<file path="src/rtl/bcd_down_timer.sv">
// Multi-digit BCD down-counting timer with per-digit mod-10/mod-6 wrap,
// run/pause control, clamped preset load, one-shot expiry and auto-repeat.

module bcd_digit #(
    parameter logic [3:0] MAX = 4'd9
) (
    input  logic [3:0] cur,
    input  logic       borrow_in,
    input  logic [3:0] load_nib,
    output logic [3:0] nxt,
    output logic       borrow_out,
    output logic [3:0] clamped
);
    always_comb begin
        nxt        = cur;
        borrow_out = 1'b0;
        clamped    = (load_nib > MAX) ? MAX : load_nib;
        if (borrow_in) begin
            if (cur == 4'd0) begin
                nxt        = MAX;
                borrow_out = 1'b1;
            end else begin
                nxt = cur - 4'd1;
            end
        end
    end
endmodule

module bcd_down_timer #(
    parameter int                DIGITS    = 4,
    parameter logic [DIGITS-1:0] MOD6_MASK = 4'b0100
) (
    input  logic                  clock,
    input  logic                  reset,
    input  logic                  tick,
    input  logic                  load,
    input  logic [4*DIGITS-1:0]   load_value,
    input  logic                  start,
    input  logic                  stop,
    input  logic                  repeat_en,
    output logic [4*DIGITS-1:0]   q_bus,
    output logic                  running,
    output logic                  done,
    output logic                  zero
);
    typedef enum logic [1:0] {IDLE, RUN, PAUSED} state_t;

    state_t                       state_q, state_d;
    logic [DIGITS-1:0][3:0]       q_r, q_d;
    logic [DIGITS-1:0][3:0]       preset_r, preset_d;
    logic [DIGITS-1:0][3:0]       dec_val, clamp_val, load_nibs;
    logic [DIGITS:0]              borrow;
    logic                         done_d;
    // Set on a repeat expiry: the next tick reloads the preset instead of counting.
    logic                         hold_q, hold_d;

    assign load_nibs = load_value;
    assign borrow[0] = 1'b1;

    for (genvar i = 0; i < DIGITS; i++) begin : g_dig
        localparam logic [3:0] MAXI = MOD6_MASK[i] ? 4'd5 : 4'd9;
        bcd_digit #(.MAX(MAXI)) u_dig (
            .cur        (q_r[i]),
            .borrow_in  (borrow[i]),
            .load_nib   (load_nibs[i]),
            .nxt        (dec_val[i]),
            .borrow_out (borrow[i+1]),
            .clamped    (clamp_val[i])
        );
    end

    assign q_bus   = q_r;
    assign zero    = (q_r == '0);
    assign running = (state_q == RUN);

    always_comb begin
        state_d  = state_q;
        q_d      = q_r;
        preset_d = preset_r;
        done_d   = 1'b0;
        hold_d   = hold_q;
        case (state_q)
            IDLE: begin
                if (load) begin
                    q_d      = clamp_val;
                    preset_d = clamp_val;
                end else if (start && !zero) begin
                    state_d = RUN;
                end
            end
            PAUSED: begin
                if (load) begin
                    q_d      = clamp_val;
                    preset_d = clamp_val;
                    state_d  = IDLE;
                end else if (start && !stop && !zero) begin
                    state_d = RUN;
                end
            end
            RUN: begin
                if (stop) begin
                    state_d = PAUSED;
                    hold_d  = 1'b0;
                end else if (tick) begin
                    if (hold_q) begin
                        q_d    = preset_r;
                        hold_d = 1'b0;
                    end else begin
                        q_d = dec_val;
                        if (dec_val == '0) begin
                            done_d = 1'b1;
                            if (repeat_en) hold_d  = 1'b1;
                            else           state_d = IDLE;
                        end
                    end
                end
            end
            default: state_d = IDLE;
        endcase
    end

    always_ff @(posedge clock) begin
        if (!reset) begin
            state_q  <= IDLE;
            q_r      <= '0;
            preset_r <= '0;
            done     <= 1'b0;
            hold_q   <= 1'b0;
        end else begin
            state_q  <= state_d;
            q_r      <= q_d;
            preset_r <= preset_d;
            done     <= done_d;
            hold_q   <= hold_d;
        end
    end
endmodule

</file>
<file path="config.mk">
export PLATFORM = ihp-sg13g2
export DESIGN_NAME = bcd_down_timer
export DESIGN_NICKNAME = d
export VERILOG_FILES = /design/src/rtl/bcd_down_timer.sv
export SDC_FILE = /design/constraint.sdc
export NUM_CORES = 1
export LEC_CHECK = 0
export ABC_AREA = 0
export ABC_CLOCK_PERIOD_IN_PS = 1100
export BUFFER_PORTS_ARGS = -buffer_cell sg13g2_buf_2
export CAP_MARGIN = 25
export CORE_AREA = 18 18 127 98
export DETAILED_ROUTE_END_ITERATION = 8
export DIE_AREA = 0 0 145 116
export PLACE_DENSITY = 0.75
export REMOVE_ABC_BUFFERS = 1
export SYNTH_ARGS = -nofsm -noshare
export SYNTH_HDL_FRONTEND = slang
export SYNTH_SLANG_ARGS = --single-unit
export TNS_END_PERCENT = 30
</file>
<file path="constraint.sdc">
create_clock -name clock -period 1.1 [get_ports clock]
set_input_delay 0 -clock clock [delete_from_list [all_inputs] [get_ports clock]]
set_output_delay 0 -clock clock [all_outputs]
set_load 0.1 [all_outputs]
</file>
## Word level (Yosys, flattened, before mapping)

Index checks and enable logic that the tools add are counted.

| word-level totals | value |
|---|---|
| flip-flop bits (word level) | 36 |
| input port bits | 23 |
| logic and storage cells | 91 |

| cells by class | value |
|---|---|
| $add $sub $neg | 4 |
| $lt $le $gt $ge | 4 |
| eq/ne operators | 12 |
| multiplexer cells | 37 |
| bitwise operators | 3 |
| reductions and logical operators | 20 |

Operators with widths:

| cell | count |
|---|---|
| two-way mux 16 bit | 4 |
| two-way mux 4 bit | 11 |
| logical NOT 16 bit | 2 |
| case mux 16 bit (2 select lines) | 1 |
| two-way mux 2 bit | 9 |
| logical NOT 4 bit | 4 |
| subtractor 4 x 1 -> 4 bit, second input constant | 4 |
| greater-than comparator 4 bit, second input constant | 3 |
| != test 3 bit, second input constant | 4 |
| two-way mux 1 bit | 11 |
| != test 2 bit, second input constant | 4 |
| AND reduction 7 bit | 1 |
| case mux 2 bit (3 select lines) | 1 |
| OR reduction 5 bit | 1 |
| greater-than comparator 4 x 3 -> 1 bit, second input constant | 1 |
| AND reduction 2 bit | 2 |
| AND reduction 4 bit | 1 |
| nonzero test 2 bit | 2 |
| logical AND 1 bit | 3 |
| != test 3 x 2 -> 1 bit, second input constant | 1 |
| inverter 1 bit | 3 |
| equality test 2 x 1 -> 1 bit, second input constant | 1 |
| equality test 2 bit, second input constant | 1 |
| logical NOT 1 bit | 2 |
| 3 further kinds | 3 |

## Logic depth before layout (Yosys ltp)

Gate-level depths: netlist of run 1.

| depth | value |
|---|---|
| word-level depth | 11 |
| gate-level depth with buffers | 7 |
| gate-level depth less buffers | 5 |

## By module

A second synthesis of run 1 with hierarchy kept.

| unflattened totals | value |
|---|---|
| cell total of the unflattened synthesis | 287 |
| area total of the unflattened synthesis | 4543.3 um2 |

Modules (own cells, without submodules):

| module | times used | cells each | area an instance (um2) |
|---|---|---|---|
| bcd_down_timer | 1 | 221 | 3846.5 |
| bcd_digit at g_dig[0].u_dig ... | 3 | 16 | 176.0 |
| bcd_digit at g_dig[2].u_dig | 1 | 18 | 168.7 |

## Least setup slack after synthesis of run 1

OpenSTA, ideal clock, no wires.

| timing path | value |
|---|---|
| kind | register -> register |
| from | reg state_q[0] |
| to | reg q_r (netlist bit q_bus[10]) |
| setup time | 130 ps |
| arrival | 1598 ps |
| required time | 970 ps |
| path slack | -629 ps |
| cell stages (with the launch flop) | 7 |
| buffers on the path | 2 |
| clock period less this slack | 1729 ps |
| cell sequence | dfrbpq_1 > nor2b_1 > a21o_1 > buf_4 > buf_2 > a21oi_1 > nor3_1 |

RTL lines:

| item | RTL line | source |
|---|---|---|
| from (decl) | 48 | `state_t state_q, state_d;` |
| from (signal assigned) | 130 | `state_q <= state_d;` |
| equality test 2 x 1 -> 1 bit (*) | n/a |  |
| via running | 42 | `output logic running,` |
| != test 2 bit (no line) / nonzero test 2 bit (equally long branches) | n/a |  |
| AND reduction 4 bit (no line) | n/a |  |
| to (signal assigned) | 131 | `q_r <= q_d;` |
| to (decl) | 49 | `logic [DIGITS-1:0][3:0] q_r, q_d;` |

The timed path passes the listed nets; every way through them passes the cells marked *.
A chain may end at the register's enable or synchronous reset.

## Final worst setup path of run 1

| timing path | value |
|---|---|
| from | reg q_r (netlist bit q_bus[0]) |
| to | reg hold_q |

| between the ends | value |
|---|---|
| longest elaborated chain between the ends | 10 |

Ends and longest elaborated chain:

| item | RTL line | source |
|---|---|---|
| logical NOT 4 bit | 19 | `if (cur == 4'd0) begin` |
| two-way mux 1 bit | 19 |  |
| two-way mux 1 bit (2 in a row) | 18 | `if (borrow_in) begin` |
| two-way mux 4 bit | 18 |  |
| logical NOT 16 bit (*) | 110 | `if (dec_val == '0) begin` |
| two-way mux 1 bit (*) | 110 |  |
| two-way mux 1 bit (*) | 105 | `if (hold_q) begin` |
| two-way mux 1 bit (*) | 104 | `end else if (tick) begin` |
| two-way mux 1 bit (*) | 101 | `if (stop) begin` |
| to (signal assigned) | 134 | `hold_q <= hold_d;` |
| to (decl) | 55 | `logic hold_q, hold_d;` |

Every way passes the cells marked *; elsewhere a longest branch is shown, timed or not. The select of a mux whose other input is x is not followed.

==> results.sh, run 1 <==
export IMPL_p_switching_mw=0.8487
export IMPL_die_w_um=145
export IMPL_use_metal3_pct=13.22
export IMPL_whs_ns=0.02712
export IMPL_hold_path_class="input port to flop"
export IMPL_yosys_top_cells_count="41 x a21oi_1, 35 x dfrbpq_1, 35 x o21ai_1, 29 x nor2_1, 27 x nand2_1"
export IMPL_grt_busiest_layer="Metal2"
export IMPL_tap_cells=0
export IMPL_dr_pass1_iters=4
export IMPL_clk_pin_slew_worst_paths_ns=0.04
export IMPL_antenna_found_initial=0
export IMPL_metal4_usage_pct=0
export IMPL_seqPwrFrac_pct=56.9
export IMPL_drive_gt1_share_pct=19.81
export IMPL_powerDensity_nw_per_um2=614.7
export IMPL_gr_usage_all_layers_pct=7.524
export IMPL_cts_tree="built"
export IMPL_internal_power_mw=2.406
export IMPL_worst_pin_slew_ns=0.2172
export IMPL_ys_types=31
export IMPL_ios=42
export IMPL_ir_worst_vdd_mv=8.706
export IMPL_avgRoutedWirePerCell_um=21.92
export IMPL_period_share_pct=102.5
export IMPL_synth_area_um2=4061
export IMPL_yosys_register_bits=35
export IMPL_start_util_pct=49.51
export IMPL_grt_pass1_vias=2373
export IMPL_viasPerCell=5.532
export IMPL_syn_inst=285
export IMPL_ctsLongestPathBuffers=2
export IMPL_finalSetupViolCount=9
export IMPL_worstSetupEndpointType="flop"
export IMPL_stdcell_area_um2=5294
export IMPL_coreArea_um2=8201
export IMPL_hold_viol_final=0
export IMPL_cts_inserted_buffers=9
export IMPL_rsz0062_at_grt="true"
export IMPL_share_comb_of_total_power_pct=23.9
export IMPL_ant_nets=0
export IMPL_die_h_um=116
export IMPL_gp_congestion=0.5060
export IMPL_diodes=0
export IMPL_p_leak_nw=208.9
export IMPL_grt_max_degree=9
export IMPL_dieArea_um2=16820
export IMPL_wirelength_mm=9.185
export IMPL_clockPowerShare_pct=19.2
export IMPL_worst_slack_ns=-0.02804
export IMPL_synth_area_leader_cell="dfrbpq_1"
export IMPL_drc_errors=0
export IMPL_swShare_pct=26.08
export IMPL_fin_skew_ns=0.005478
export IMPL_cts_sinks=35
export IMPL_violations="setup timing"
export IMPL_crit_path_start_kind="flop"
export IMPL_status="finished with violations"
export IMPL_path_max_fanout=3
export IMPL_slew_viol_final=0
export IMPL_ys_seq_area_share_pct=42.23
export IMPL_yosys_warnings=1
export IMPL_crit_arrival_ns=1.23
export IMPL_max_slew_margin_pct=91.34
export IMPL_synth_area_leaders="dfrbpq_1 42%, a21oi_1 9.2%, o21ai_1 7.8%"
export IMPL_rows=20
export IMPL_drv_cap=0
export IMPL_syn_to_final_growth_pct=30.38
export IMPL_path_class="flop to flop"
export IMPL_post_synth_top_count_cell="a21oi_1"
export IMPL_cts_root_buf="buf_4"
export IMPL_syn_area_per_cell_um2=14.25
export IMPL_max_freq_mhz=886.5
export IMPL_clk_latency_ns=0.22
export IMPL_required_ns=1.20
export IMPL_grt_pass1_wl_mm=14.55
export IMPL_htree_levels=3
export IMPL_nets=439
export IMPL_synth_top_area_share_pct=42.23
export IMPL_ys_flop_type="dfrbpq_1"
export IMPL_grtUsagemetal2_pct=17.34
export IMPL_layout_cells_non_filler=419
export IMPL_globalRoute_totalOverflow=0
export IMPL_finalCriticalPeriod_ns=1.128
export IMPL_detail_route_iter0_violations=114
export IMPL_drv_fanout=0
export IMPL_portBuffers=41
export IMPL_place_hpwl_mm=7.223
export IMPL_place_area_um2=4933
export IMPL_dp_cells=394
export IMPL_vias=2318
==> power groups by stage <==
stage               clock network [mW]  registers (mW)  logic, mW
finish                           0.623            1.85      0.778
global route                     0.701            1.86      0.841
CTS                              0.645            1.85      0.757
detailed placement                   0            1.87      0.726
global placement                     0            1.87      0.715
floorplan                            0            2.05      0.295
==> worst max-delay path, stage by stage (launching register included) <==
cell	delay (ns)
dfrbpq_1	0.20
buf_1	0.11
inv_1	0.04
nor4_1	0.16
nand4_1	0.24
or3_1	0.18
o21ai_1	0.07
==> layout by cell type (no fill, tap or decap), types with 8 or more instances in the layout <==
| cell | count |
|---|---|
| buf_2 | 52 |
| buf_1 | 41 |
| a21oi_1 | 38 |
| o21ai_1 | 35 |
| tiehi | 35 |
| dfrbpq_1 | 33 |
| nor2_1 | 29 |
| nand2_1 | 27 |
| inv_1 | 16 |
| nand3_1 | 15 |
| buf_4 | 10 |
| nor3_1 | 9 |
| nor2b_1 | 8 |
| nand2b_1 | 8 |
==> flip-flops by register name, indices dropped and copies added, names as in the netlist <==
register and flops:
hold_q 1, preset_r 15, state_q 2, done 1
q_bus 16
==> layout make-up <==
type	instances	area [um^2]
multi-input combinational	221	2130
inverter	11	59.88
fill	439	2907
clock inverter	5	27.22
clock buffer	9	130.6
timing repair buffer	103	974.3
sequential	35	1718
tie	35	254.0
==> path summary, 6_finish.rpt <==
path | from | to | slack [ns] | depth (start not counted)
worst max-delay path | q_bus[0]$_SDFFE_PN0P_ | hold_q$_SDFFE_PN0P_ | -0.03 | 6
worst min-delay path | repeat_en | hold_q$_SDFFE_PN0P_ | 0.03 | 4
worst max register to register | q_bus[0]$_SDFFE_PN0P_ | hold_q$_SDFFE_PN0P_ | -0.03 | 6
worst min register to register | preset_r[2]$_SDFFE_PN0P_ | preset_r[2]$_SDFFE_PN0P_ | 0.30 | 2
==> layer usage <==
metal | wire length (um) | vias up
Metal5 | 0 | -
Metal4 | 193 | 0
Metal3 | 4400 | 36
Metal2 | 4591 | 1028
Metal1 | - | 1254
==> cell families after synthesis <==
| kind of cell | count (synthesis) | share of synthesized area, % |
|---|---|---|
| buf+inv | 28 | 6.524 |
| xor+xnor | 3 | 1.072 |
| mux | 5 | 2.234 |
| flops | 35 | 42.23 |
| simple gates | 124 | 26.77 |
| other cells | 1 | 0.1787 |
| compound gates | 89 | 21.00 |
==> stage by stage <==
step	setup TNS, ns	utilization (%)	setup WS [ns]	power, mW
after floorplan	-19.09	-	-0.9694	2.342
after global placement	0	60.15	0.001345	2.581
after detailed placement	-0.1590	60.15	-0.04289	2.595
after CTS	-0.09712	63.98	-0.02512	3.254
after global routing	-1.091	64.56	-0.1279	3.399
final	-0.1245	64.56	-0.02804	3.254
==> what timing repair did <==
| item | 4_1_cts | 5_1_grt |
|---|---|---|
| gates resized for setup | 9 | 8 |
| hold buffers | 6 | 0 |
| setup endpoints to repair | 11 | 21 |
| gates cloned | 0 | 0 |
| endpoints found under the hold margin | 6 | 0 |
| setup buffers | 4 | 1 |
| pin swaps | 7 | 8 |
(Power assumes the default switching activity.)
==> run 2: changes to the inputs <==
--- a/config.mk
+++ b/config.mk
@@ -12,7 +12,7 @@
 export CORE_AREA = 18 18 127 98
 export DETAILED_ROUTE_END_ITERATION = 8
 export DIE_AREA = 0 0 145 116
-export PLACE_DENSITY = 0.75
+export PLACE_DENSITY = 0.72
 export REMOVE_ABC_BUFFERS = 1
 export SYNTH_ARGS = -nofsm -noshare
 export SYNTH_HDL_FRONTEND = slang
==> run 2 against run 1 <==
Compared with the run above:
- the run now ends clean
- clock power rose by 3%
- critical path type unchanged
- die area did not move
- combinational power rose by 2%
- via count rose by 1.9%
- wire length fell by 3.0%
==> results.sh, run 2 (synthesis results as in run 1) <==
export IMPL_rows=20
export IMPL_dieArea_um2=16820
export IMPL_finalCriticalPeriod_ns=1.079
export IMPL_worst_pin_slew_ns=0.2217
export IMPL_whs_ns=0.01405
export IMPL_slew_viol_final=0
export IMPL_finalSetupViolCount=0
export IMPL_worst_slack_ns=0.02114
export IMPL_wirelength_mm=8.905
export IMPL_drv_cap=0
export IMPL_metal2_length_mm=4.281
export IMPL_fillers=433
export IMPL_final_cell_mix="56 x buf_2, 40 x a21oi_1, 39 x buf_1, 35 x o21ai_1, 35 x tiehi"
export IMPL_die_w_um=145
export IMPL_clk_pin_slew_worst_paths_ns=0.05
export IMPL_period_share_pct=98.08
export IMPL_p_switching_mw=0.8624
export IMPL_p_total_mw=3.285
export IMPL_detail_route_iter0_violations=148
export IMPL_antenna_found_initial=0
export IMPL_portBuffers=41
export IMPL_viasPerCell=5.573
export IMPL_status="finished, final reports clean"
export IMPL_tap_cells=0
export IMPL_gr_usage_all_layers_pct=7.371
export IMPL_required_ns=1.21
export IMPL_drive_gt1_share_pct=22.41
export IMPL_largest_register_ff_count=16
export IMPL_grt_max_degree=9
export IMPL_cts_tree="built"
export IMPL_finish_utilization_pct=65.69
export IMPL_seqPwrFrac_pct=56.5
export IMPL_drc_errors=0
export IMPL_die_h_um=116
export IMPL_start_util_pct=49.51
export IMPL_final_common_cell="buf_2"
export IMPL_htree_levels=3
export IMPL_swShare_pct=26.25
export IMPL_hold_viol_final=0
export IMPL_rsz0062_at_grt="true"
export IMPL_cts_sinks=35
export IMPL_clk_latency_ns=0.23
export IMPL_share_comb_of_total_power_pct=24.1
export IMPL_grt_pass1_wl_mm=14.29
export IMPL_max_slew_margin_pct=91.16
export IMPL_dr_pass1_iters=4
export IMPL_max_freq_mhz=926.9
export IMPL_ios=42
export IMPL_vias=2363
export IMPL_avgRoutedWirePerCell_um=21.00
export IMPL_clockPowerShare_pct=19.4
export IMPL_ctsLongestPathBuffers=2
export IMPL_nets=444
export IMPL_crit_arrival_ns=1.19
export IMPL_syn_to_final_growth_pct=32.66
export IMPL_wl_metal3_mm=4.322
export IMPL_globalRoute_totalOverflow=0
export IMPL_crit_path_start_kind="flop"
export IMPL_place_hpwl_mm=6.968
export IMPL_pre_cts_ws_ns=-0.01449
export IMPL_worstSetupEndpointType="flop"
export IMPL_gp_congestion=0.4929
export IMPL_path_max_fanout=6
export IMPL_powerDensity_nw_per_um2=609.9
export IMPL_cts_root_buf="buf_4"
export IMPL_ant_nets=0
export IMPL_fin_skew_ns=0.009231
export IMPL_metal4WireLength_um=300
export IMPL_hold_path_class="input port to flop"
export IMPL_cts_inserted_buffers=9
export IMPL_p_leak_nw=204.7
export IMPL_grt_pass1_vias=2416
export IMPL_internal_power_mw=2.423
export IMPL_coreArea_um2=8201
export IMPL_diodes=0
export IMPL_drv_fanout=0
export IMPL_ir_worst_vdd_mv=6.378
export IMPL_path_class="flop to flop"
==> run 2: cell types whose count changed in the layout (fill, tap and decap cells not counted), sizes merged <==
| cell | previous run | this run |
|---|---|---|
| buf | 106 | 110 |
| dlygate4sd3 | 6 | 7 |
==> run 2: critical path: stages (launching register included) <==
cell,delay (ns)
dfrbpq_2,0.19
nor4_2,0.15
buf_2,0.14
nand3_1,0.15
or2_1,0.16
o21ai_1,0.10
a21oi_1,0.08
==> run 2: final timing paths <==
check,from,to,slack [ns],cells past startpoint
worst min-delay path,repeat_en,hold_q$_SDFFE_PN0P_,0.01,4
worst max-delay path,q_bus[1]$_SDFFE_PN0P_,q_bus[11]$_SDFFE_PN0P_,0.02,6
worst min register to register,preset_r[5]$_SDFFE_PN0P_,preset_r[5]$_SDFFE_PN0P_,0.31,2
worst max register to register,q_bus[1]$_SDFFE_PN0P_,q_bus[11]$_SDFFE_PN0P_,0.02,6
==> run 2: per-layer routing <==
layer   vias up  share of wire (%)  track usage [%]
Metal4        0                3.4                0
Metal2     1032                 48            16.88
Metal3       67                 49            13.03
Metal5        -                  0                0
Metal1     1264                  -                -
==> run 2: repair_timing <==
item | CTS | global route
endpoints found under the hold margin | 6 | 1
setup buffers | 1 | 7
pin swaps | 3 | 13
hold buffers | 6 | 1
gates resized for setup | 6 | 21
setup endpoints to repair | 6 | 30
==> run 2: layout make-up <==
class	count	area (um^2)	area share [%]
Multi-Input combinational cell	221	2148	39.88
Sequential cell	35	1722	31.96
Timing Repair Buffer	108	1041	19.33
Tie cell	35	254.0	4.715
Clock buffer	9	130.6	2.425
Inverter	11	63.50	1.179
Clock inverter	5	27.22	0.5052
==> run 2: power groups by stage <==
stage | registers (mW) | clock network [mW] | logic, mW
after floorplan | 2.05 | 0 | 0.295
after global placement | 1.87 | 0 | 0.717
after detailed placement | 1.87 | 0 | 0.724
after CTS | 1.85 | 0.653 | 0.744
after global routing | 1.86 | 0.702 | 0.857
final | 1.86 | 0.639 | 0.790
==> run 2: stage by stage <==
step,setup TNS [ns],area (um^2),instances
after floorplan,-19.09,4102,302
after detailed placement,-0.02411,4941,396
final,0,5387,424
after global routing,-0.1653,5387,424
after CTS,-0.02395,5220,416
after global placement,-0.02032,4941,396
